## src/rtl/dcsk_rx_demod.sv

```systemverilog
// dcsk_rx_demod
//   Non-coherent DCSK demodulator for a serial chip stream. Each bit period
//   is SF reference chips followed by SF data chips. The data chips equal the
//   reference for a 1 and are inverted for a 0. The block stores the
//   reference half, counts how many data chips agree with it, decides each
//   bit, and assembles an MSB-first message.
//
// Ports
//   i_clk     system clock, all state on posedge
//   i_arst_n  asynchronous active-low reset
//   i_rx      received chip, one per cycle
//   i_start   pulse: i_rx carries the first reference chip of bit 0
//   i_sf      SF id: 00=8, 01=16, 10=32, 11=64 chips per half-bit
//   o_msg     last decoded message, held until the next o_valid
//   o_valid   one-cycle pulse while o_msg holds a newly decoded frame
//   o_busy    high while the block is receiving reference or data chips
//   o_tie     qualified by o_valid: at least one bit had agree == SF/2
module dcsk_rx_demod #(
    parameter int MSG_W  = 32,
    parameter int MAX_SF = 64
) (
    input  logic             i_clk,
    input  logic             i_arst_n,
    input  logic             i_rx,
    input  logic             i_start,
    input  logic [1:0]       i_sf,
    output logic [MSG_W-1:0] o_msg,
    output logic             o_valid,
    output logic             o_busy,
    output logic             o_tie
);
    localparam int CW = $clog2(MAX_SF);    // chip index width
    localparam int AW = $clog2(MAX_SF + 1); // agreement count, holds MAX_SF
    localparam int BW = $clog2(MSG_W);      // bit index width

    typedef enum logic [1:0] {S_IDLE, S_REF, S_DATA, S_DONE} state_t;

    state_t            state_q, state_d;
    logic [CW-1:0]     sf_m1;      // latched SF-1
    logic [CW-1:0]     chip_cnt;
    logic [BW-1:0]     bit_cnt;
    logic [AW-1:0]     agree;
    logic [MAX_SF-1:0] ref_q;
    logic [MSG_W-1:0]  msg_sr;
    logic              tie_flag;

    logic              last_chip, last_bit, match, bit_dec, tie_now;
    logic [AW-1:0]     agree_fin, half;
    logic [MSG_W-1:0]  msg_nxt;

    assign last_chip = (chip_cnt == sf_m1);
    assign last_bit  = (bit_cnt == BW'(MSG_W - 1));
    assign match     = (i_rx == ref_q[chip_cnt]);
    // The decision uses the count including the chip sampled this cycle.
    assign agree_fin = agree + AW'(match);
    assign half      = AW'(({1'b0, sf_m1} + AW'(1)) >> 1);
    assign bit_dec   = (agree_fin > half);
    assign tie_now   = (agree_fin == half);
    assign msg_nxt   = {msg_sr[MSG_W-2:0], bit_dec};

    assign o_valid = (state_q == S_DONE);
    assign o_busy  = (state_q == S_REF) || (state_q == S_DATA);

    always_ff @(posedge i_clk or negedge i_arst_n) begin
        if (!i_arst_n) state_q <= S_IDLE;
        else           state_q <= state_d;
    end

    always_comb begin
        state_d = state_q;
        case (state_q)
            S_IDLE: if (i_start)   state_d = S_REF;
            S_REF:  if (last_chip) state_d = S_DATA;
            S_DATA: if (last_chip) state_d = last_bit ? S_DONE : S_REF;
            S_DONE:                state_d = S_IDLE;
            default:               state_d = S_IDLE;
        endcase
    end

    always_ff @(posedge i_clk or negedge i_arst_n) begin
        if (!i_arst_n) begin
            sf_m1    <= '0;
            chip_cnt <= '0;
            bit_cnt  <= '0;
            agree    <= '0;
            ref_q    <= '0;
            msg_sr   <= '0;
            tie_flag <= 1'b0;
            o_msg    <= '0;
            o_tie    <= 1'b0;
        end else begin
            case (state_q)
                S_IDLE: begin
                    if (i_start) begin
                        // The start cycle already carries reference chip 0.
                        sf_m1    <= CW'((8 << i_sf) - 1);
                        ref_q[0] <= i_rx;
                        chip_cnt <= CW'(1);
                        bit_cnt  <= '0;
                        agree    <= '0;
                        tie_flag <= 1'b0;
                    end
                end
                S_REF: begin
                    ref_q[chip_cnt] <= i_rx;
                    if (last_chip) begin
                        chip_cnt <= '0;
                        agree    <= '0;
                    end else begin
                        chip_cnt <= chip_cnt + CW'(1);
                    end
                end
                S_DATA: begin
                    if (last_chip) begin
                        msg_sr   <= msg_nxt;
                        tie_flag <= tie_flag | tie_now;
                        bit_cnt  <= bit_cnt + BW'(1);
                        chip_cnt <= '0;
                        agree    <= '0;
                        // Outputs are loaded on the edge into DONE so they are
                        // already stable in the cycle o_valid is asserted.
                        if (last_bit) begin
                            o_msg <= msg_nxt;
                            o_tie <= tie_flag | tie_now;
                        end
                    end else begin
                        agree    <= agree_fin;
                        chip_cnt <= chip_cnt + CW'(1);
                    end
                end
                S_DONE: tie_flag <= 1'b0;
                default: ;
            endcase
        end
    end
endmodule

```

## config.mk

```make
export PLATFORM = asap7
export DESIGN_NAME = dcsk_rx_demod
export DESIGN_NICKNAME = d
export VERILOG_FILES = /design/src/rtl/dcsk_rx_demod.sv
export SDC_FILE = /design/constraint.sdc
export NUM_CORES = 1
export LEC_CHECK = 0
export BUFFER_PORTS_ARGS = -buffer_cell BUFx4_ASAP7_75t_R
export CORE_MARGIN = 1
export CORE_UTILIZATION = 45
export CORNER = BC
export DETAILED_ROUTE_END_ITERATION = 16
export PLACE_DENSITY = 0.61
export RECOVER_POWER = 25
export REMOVE_ABC_BUFFERS = 1
export SETUP_SLACK_MARGIN = 40.0
export SYNTH_ARGS = -nofsm -noshare
export SYNTH_HDL_FRONTEND = slang
export SYNTH_SLANG_ARGS = --single-unit
export TNS_END_PERCENT = 100
```

## constraint.sdc

```tcl
# times in ps, capacitances in fF
create_clock -name i_clk -period 416 [get_ports i_clk]
set_input_delay 41.6 -clock i_clk [delete_from_list [all_inputs] [get_ports i_clk]]
set_output_delay 41.6 -clock i_clk [all_outputs]
set_load 2 [all_outputs]
```

==> flow_summary.toml, run 1 <==
[outcome]
outcome = "finished clean"

[clock_tree]
path_clk_slew_ps = 14
h-tree-depth = 4
cts_buffer_depth = 2
clock-root-buffer = "BUFx4"
cts_tree = "done"
cts_num_sinks = 153
numCtsBuffers = 17
clk_latency_ps = 64

[finish]
num_antenna_cells = 0
final_nets = 1043
n_fill_cell = 1393
postLayoutCoreUtil_pct = 52.71
drive_above_1_share_pct = 22.10
area_growth_pct = 14.87

[drt]
wl_um = 2379
drt_iter0_drc = 194
vias = 8244
routedWlPerCell_um = 2.033
drtPass1Iterations = 4
viasPerCell = 7.046
ant_nets = 0
drc = 0

[global_routing]
grt_first_pass_wirelength_um = 3770
grt_pass1_vias = 7185
grt-ovfl-total = 0
grt_start_max_net_pins = 119
track_usage_pct = 8.525

[timing]
fin_worst_hold_slack_ps = 6.891
hold_violations = 0
worst_pin_slew_ps = 228.0
finalMaxSlewViolations = 0
rsz0062_at_grt = "no"
fin_crit_sh_pct = 88.40
layout_min_cycle_time_ps = 367.8
finalSetupViolations = 0
slew_headroom_pct = 28.75
finClkSkew_ps = 4.613
timing.fmax_mhz = 2719

[synth]
yosysTopAreaCellShare_pct = 47.53
seq_area_frac_synth_pct = 47.53
synthArstFlopShare_pct = 100.0
synth_cell_types = 39
syn_inst = 868
syn-cell-area_um2 = 122.0
syn_avg_cell_area_um2 = 0.1406
yosys-top-cells-count = "153 x DFFASRHQNx1, 95 x AO21x1, 86 x AND3x1, 84 x INVx1, 82 x NAND2x1"
ys_warn_count = 1
synth_top_area_cell = "DFFASRHQNx1"
synth.area.top_cells = "DFFASRHQNx1 48%, AO21x1 6.8%, AND3x1 6.2%"
synth_most_common_cell = "DFFASRHQNx1"
ys_ff_latch = 153
synth_ff_type = "DFFASRHQNx1"

[floorplanning]
core-area_um2 = 265.9
num_rows = 60
initial_core_util_pct = 45.89
die_area_um2 = 341.0
ios = 41
die_h_um = 18.47
die_x_um = 18.47

[power_and_ir_drop]
swShare_pct = 33.97
p_switching_mw = 0.3141
p_per_area_nw_per_um2 = 6595
clockPowerShare_pct = 57.7
finalPower_mw = 0.9246
seq_power_share_pct = 37.1
p_comb_share_pct = 5.2
vdd_drop_max_mv = 3.069
p_leak_nw = 73.59
p_int_mw = 0.6104

[worst_setup_path]
required_ps = 464
cp_max_fo = 31
critical_path_class = "flop to flop"
end_kind = "flop"
r2r_slack_ps = 48
start_kind = "flop"
cp.arrival_ps = 416

[place]
portBuffers = 40
globalplace.congestion = 0.5389
dpl.hpwl_um = 1549

[min_path]
hold_path_class = "input port to flop"

[flow_run]
drv_cap = 0
cell type report:
class | instances | area, um^2 | area share (%)
Clock buffer | 17 | 3.368 | 2.402
Clock inverter | 15 | 3.572 | 2.548
Inverter | 85 | 3.747 | 2.673
Multi-Input combinational cell | 571 | 55.52 | 39.60
Sequential cell | 153 | 58.00 | 41.37
Tap cell | 120 | 3.499 | 2.496
Tie cell | 153 | 6.692 | 4.774
Timing Repair Buffer | 56 | 5.788 | 4.129
power groups by stage:
stage | clock network, mW | registers [mW] | logic, mW
floorplan | 0 | 0.350 | 0.0274
global placement | 0 | 0.351 | 0.0461
detailed placement | 0 | 0.351 | 0.0463
CTS | 0.539 | 0.343 | 0.0465
global route | 0.559 | 0.343 | 0.0520
finish | 0.533 | 0.343 | 0.0484
critical path, cell delays in order (launching register included):
cell,delay (ps)
DFFASRHQNx1,58
BUFx4f,34
NAND2x1,18
OA211x2,22
OA33x2,18
AO22x1,21
OA22x2,22
AND3x2,24
OR2x2,28
AO221x1,27
AND4x1,25
AND3x1,22
AO32x1,19
cell families (layout without fill, tap and decap cells):
| logic type | after synthesis | after routing | share of synthesized area (%) |
|---|---|---|---|
| simple gates | 331 | 331 | 23.94 |
| compound gates | 233 | 233 | 20.57 |
| flops | 153 | 153 | 47.53 |
| buf+inv | 143 | 173 | 7.001 |
| xor+xnor | 7 | 7 | 0.9200 |
| other cells | 1 | 153 | 0.03584 |
layout by cell type, fill, tap and decap left out, drive strengths merged:
| cell | n |
|---|---|
| AND4 | 6 |
| OA22 | 3 |
| DFFASRHQN | 153 |
| OR3 | 18 |
| XOR2 | 4 |
| AND3 | 87 |
| NAND2 | 82 |
| AO32 | 5 |
| OA33 | 2 |
| AO221 | 4 |
| OAI22 | 2 |
| BUF | 73 |
| NOR2 | 66 |
| AOI221 | 1 |
| AO22 | 2 |
| OR2 | 11 |
| OA31 | 2 |
| AND2 | 52 |
| AOI21 | 34 |
| OR4 | 7 |
| AOI22 | 4 |
| AO31 | 3 |
| OAI21 | 17 |
| AO222 | 2 |
| OA222 | 1 |
| XNOR2 | 3 |
| TIEHI | 153 |
| CKINVDC | 9 |
| OA21 | 38 |
| AO21 | 97 |
| OR5 | 2 |
| INV | 91 |
| OA211 | 16 |
flip-flops by register name, indices dropped and copies added, names as in the netlist:
signal and cells:
bit_cnt 5, ref_q 64, agree 7, sf_m1 4
state_q 2, o_tie 1, msg_sr 31, chip_cnt 6
tie_flag 1, o_msg 32
metal layers:
layer / global-route usage (%) / up-vias / wire length, um
M4: 1.814 / 29 / 154
M2: 22.02 / 4759 / 1025
M5: 1.743 / 0 / 27
M6: 0 / 0 / 0
M1: - / 3093 / -
M7: 0 / - / 0
M3: 16.39 / 363 / 1171
what timing repair did:
item                       4_1_cts  5_1_grt
setup buffers                    0        0
setup endpoints to repair        0        4
hold endpoints to repair         1        9
gates resized for setup          0        4
hold buffers                     1        2
worst paths after layout:
path / from / endpoint / depth (start not counted)
worst max register to register: chip_cnt[1] / tie_flag / 12
worst min register to register: bit_cnt[2] / bit_cnt[2] / 1
min in group asynchronous: i_arst_n / ref_q[13] / 3
max in group asynchronous: i_arst_n / msg_sr[17] / 4
worst min-delay path: i_sf[0] / sf_m1[5] / 3
worst max-delay path: chip_cnt[1] / tie_flag / 12
per-stage QoR:
step / cells / setup TNS, ps / area [um^2] / worst slack (ps)
finish: 1170 / 0 / 140.2 / 48.24
global route: 1170 / 0 / 140.2 / 42.39
CTS: 1166 / 0 / 139.6 / 41.73
detailed placement: 1133 / 0 / 132.6 / 45.55
global placement: 1133 / 0 / 132.6 / 49.25
floorplan: 962 / -5505 / 123.9 / -163.2
Note: power is estimated with default switching activity, not from simulation.
==> run 2: changes to the inputs <==
==> constraint.sdc (replaced) <==
# times in ps, capacitances in fF
create_clock -name i_clk -period 416 [get_ports i_clk]
set_input_delay 20.8 -clock i_clk [delete_from_list [all_inputs] [get_ports i_clk]]
set_output_delay 20.8 -clock i_clk [all_outputs]
set_load 2 [all_outputs]
==> flow_summary.toml, run 2 (synthesis gave the netlist of run 1 again) <==
[power_and_ir_drop]
p_per_area_nw_per_um2 = 6584
p_leak_nw = 73.95
vdd_drop_max_mv = 3.121
finalPower_mw = 0.9264

[drt]
drc = 0
dr_wl_m3_um = 1173
drt_iter0_drc = 190
wl_um = 2386
viasPerCell = 7.020
drtPass1Iterations = 4
wl_m2_um = 1017
wl_m4_um = 165
routedWlPerCell_um = 2.027
vias = 8262
ant_nets = 0

[finish]
stdcell_area_um2 = 140.7
n_fill_cell = 1395
layout.cells.non_filler = 1177
seqCellArea_um2 = 58.00
num_antenna_cells = 0
final_nets = 1050
reg_top3 = "ref_q x64, o_msg x32, msg_sr x31"
area_growth_pct = 15.29
drive_above_1_share_pct = 22.61
largest_register = "ref_q"
largest_reg_flops = 64
final_cell_mix = "153 x DFFASRHQNx1, 153 x TIEHIx1, 95 x AO21x1"
multi_input_area_um2 = 55.52

[worst_setup_path]
cp_cell_sequence = "BUFx4f -> NAND2x1 -> OA211x2 -> OA33x2 -> AO22x1 -> OA22x2 -> AND3x2 -> OR2x2 -> AO221x1 -> AND4x1 -> AND3x1 -> AO32x1"
cp_slowest_cell = "DFFASRHQNx1"
critical_path_class = "flop to flop"
required_ps = 464
start_kind = "flop"
cp_max_fo = 31
r2r_slack_ps = 47
cpPeakStageDelay_ps = 58
cp.arrival_ps = 417
end_kind = "flop"

[clock_tree]
cts_tree = "done"
postCtsSetupBuffers = 0
cts_num_sinks = 153
path_clk_slew_ps = 15
clock-root-buffer = "BUFx4"
clk_latency_ps = 64
cts_buffer_depth = 2
h-tree-depth = 4
numCtsBuffers = 17

[floorplanning]
initial_core_util_pct = 45.89
die_h_um = 18.47
die_x_um = 18.47
ios = 41
die_area_um2 = 341.0
core-area_um2 = 265.9
num_rows = 60

[place]
globalplace.congestion = 0.5389
dpl.cell_count = 1133
dpl.hpwl_um = 1549
dp_slack_ps = 45.55
portBuffers = 40
place_area_um2 = 132.6

[timing]
fin_crit_sh_pct = 88.63
finalMaxSlewViolations = 0
layout_min_cycle_time_ps = 368.7
finClkSkew_ps = 4.438
finalWorstSetupSlack_ps = 47.29
slew_headroom_pct = 28.28
hold_violations = 0
worst_pin_slew_ps = 229.5
rsz0062_at_grt = "no"
finalSetupViolations = 0
timing.fmax_mhz = 2712

[global_routing]
track_usage_pct = 8.559
grt_pass1_vias = 7216
grt_first_pass_wirelength_um = 3787
grt-ovfl-total = 0
grt_start_max_net_pins = 119

[min_path]
hold_path_class = "input port to flop"

[outcome]
outcome = "finished clean"

[flow_run]
drv_cap = 0
==> run 2: per-layer routing <==
metal / up-vias / part of all wire (%) / track usage (%)
M1: 3107 / - / -
M2: 4749 / 43 / 22.06
M3: 372 / 49 / 16.47
M4: 34 / 6.9 / 1.871
M5: 0 / 1.2 / 1.743
M6: 0 / 0 / 0
M7: - / 0 / 0
==> run 2: per-stage QoR <==
step                hold WS, ps  utilization, %  setup TNS, ps
CTS                       2.268           52.64              0
finish                    4.141           52.91              0
global route              1.630           52.91              0
floorplan                 3.897               -          -5505
detailed placement        40.14           49.86              0
global placement          39.67           49.86              0
==> run 2: power breakdown <==
part           leakage, nW  internal, mW  switching [mW]
sequential            15.9         0.337         0.00527
combinational         53.4        0.0133          0.0363
clock                 4.66         0.261           0.274
==> run 2: final cells by class <==
| class | count | area share, % |
|---|---|---|
| flip-flops and latches | 153 | 41.22 |
| well taps | 120 | 2.487 |
| clock inverters | 15 | 2.539 |
| inverters | 85 | 2.663 |
| clock buffers | 17 | 2.394 |
| multi-input cells | 571 | 39.46 |
| repair buffers | 63 | 4.477 |
| tie cells | 153 | 4.756 |
==> run 2: final timing paths <==
| check | from | endpoint | cells past startpoint |
|---|---|---|---|
| min in group asynchronous | i_arst_n | ref_q[13] | 5 |
| max reg2reg | chip_cnt[1] | tie_flag | 12 |
| min reg2reg | bit_cnt[2] | bit_cnt[2] | 1 |
| max | chip_cnt[1] | tie_flag | 12 |
| min | i_rx | ref_q[48] | 2 |
| max in group asynchronous | i_arst_n | msg_sr[17] | 6 |
==> run 2: worst max-delay path: cells and delay by family, from the launching register on <==
| kind | cells | cell delay, ps |
|---|---|---|
| buffers and inverters | 1 | 33 |
| AOI/OAI and AO/OA | 6 | 129 |
| and+or+nand+nor | 5 | 118 |
| DFF | 1 | 58 |
==> run 2: repair_timing <==
action / 4_1_cts / 5_1_grt
setup endpoints to repair: 0 / 4
hold buffers: 6 / 4
resized for setup: 0 / 4
hold endpoints to repair: 4 / 89
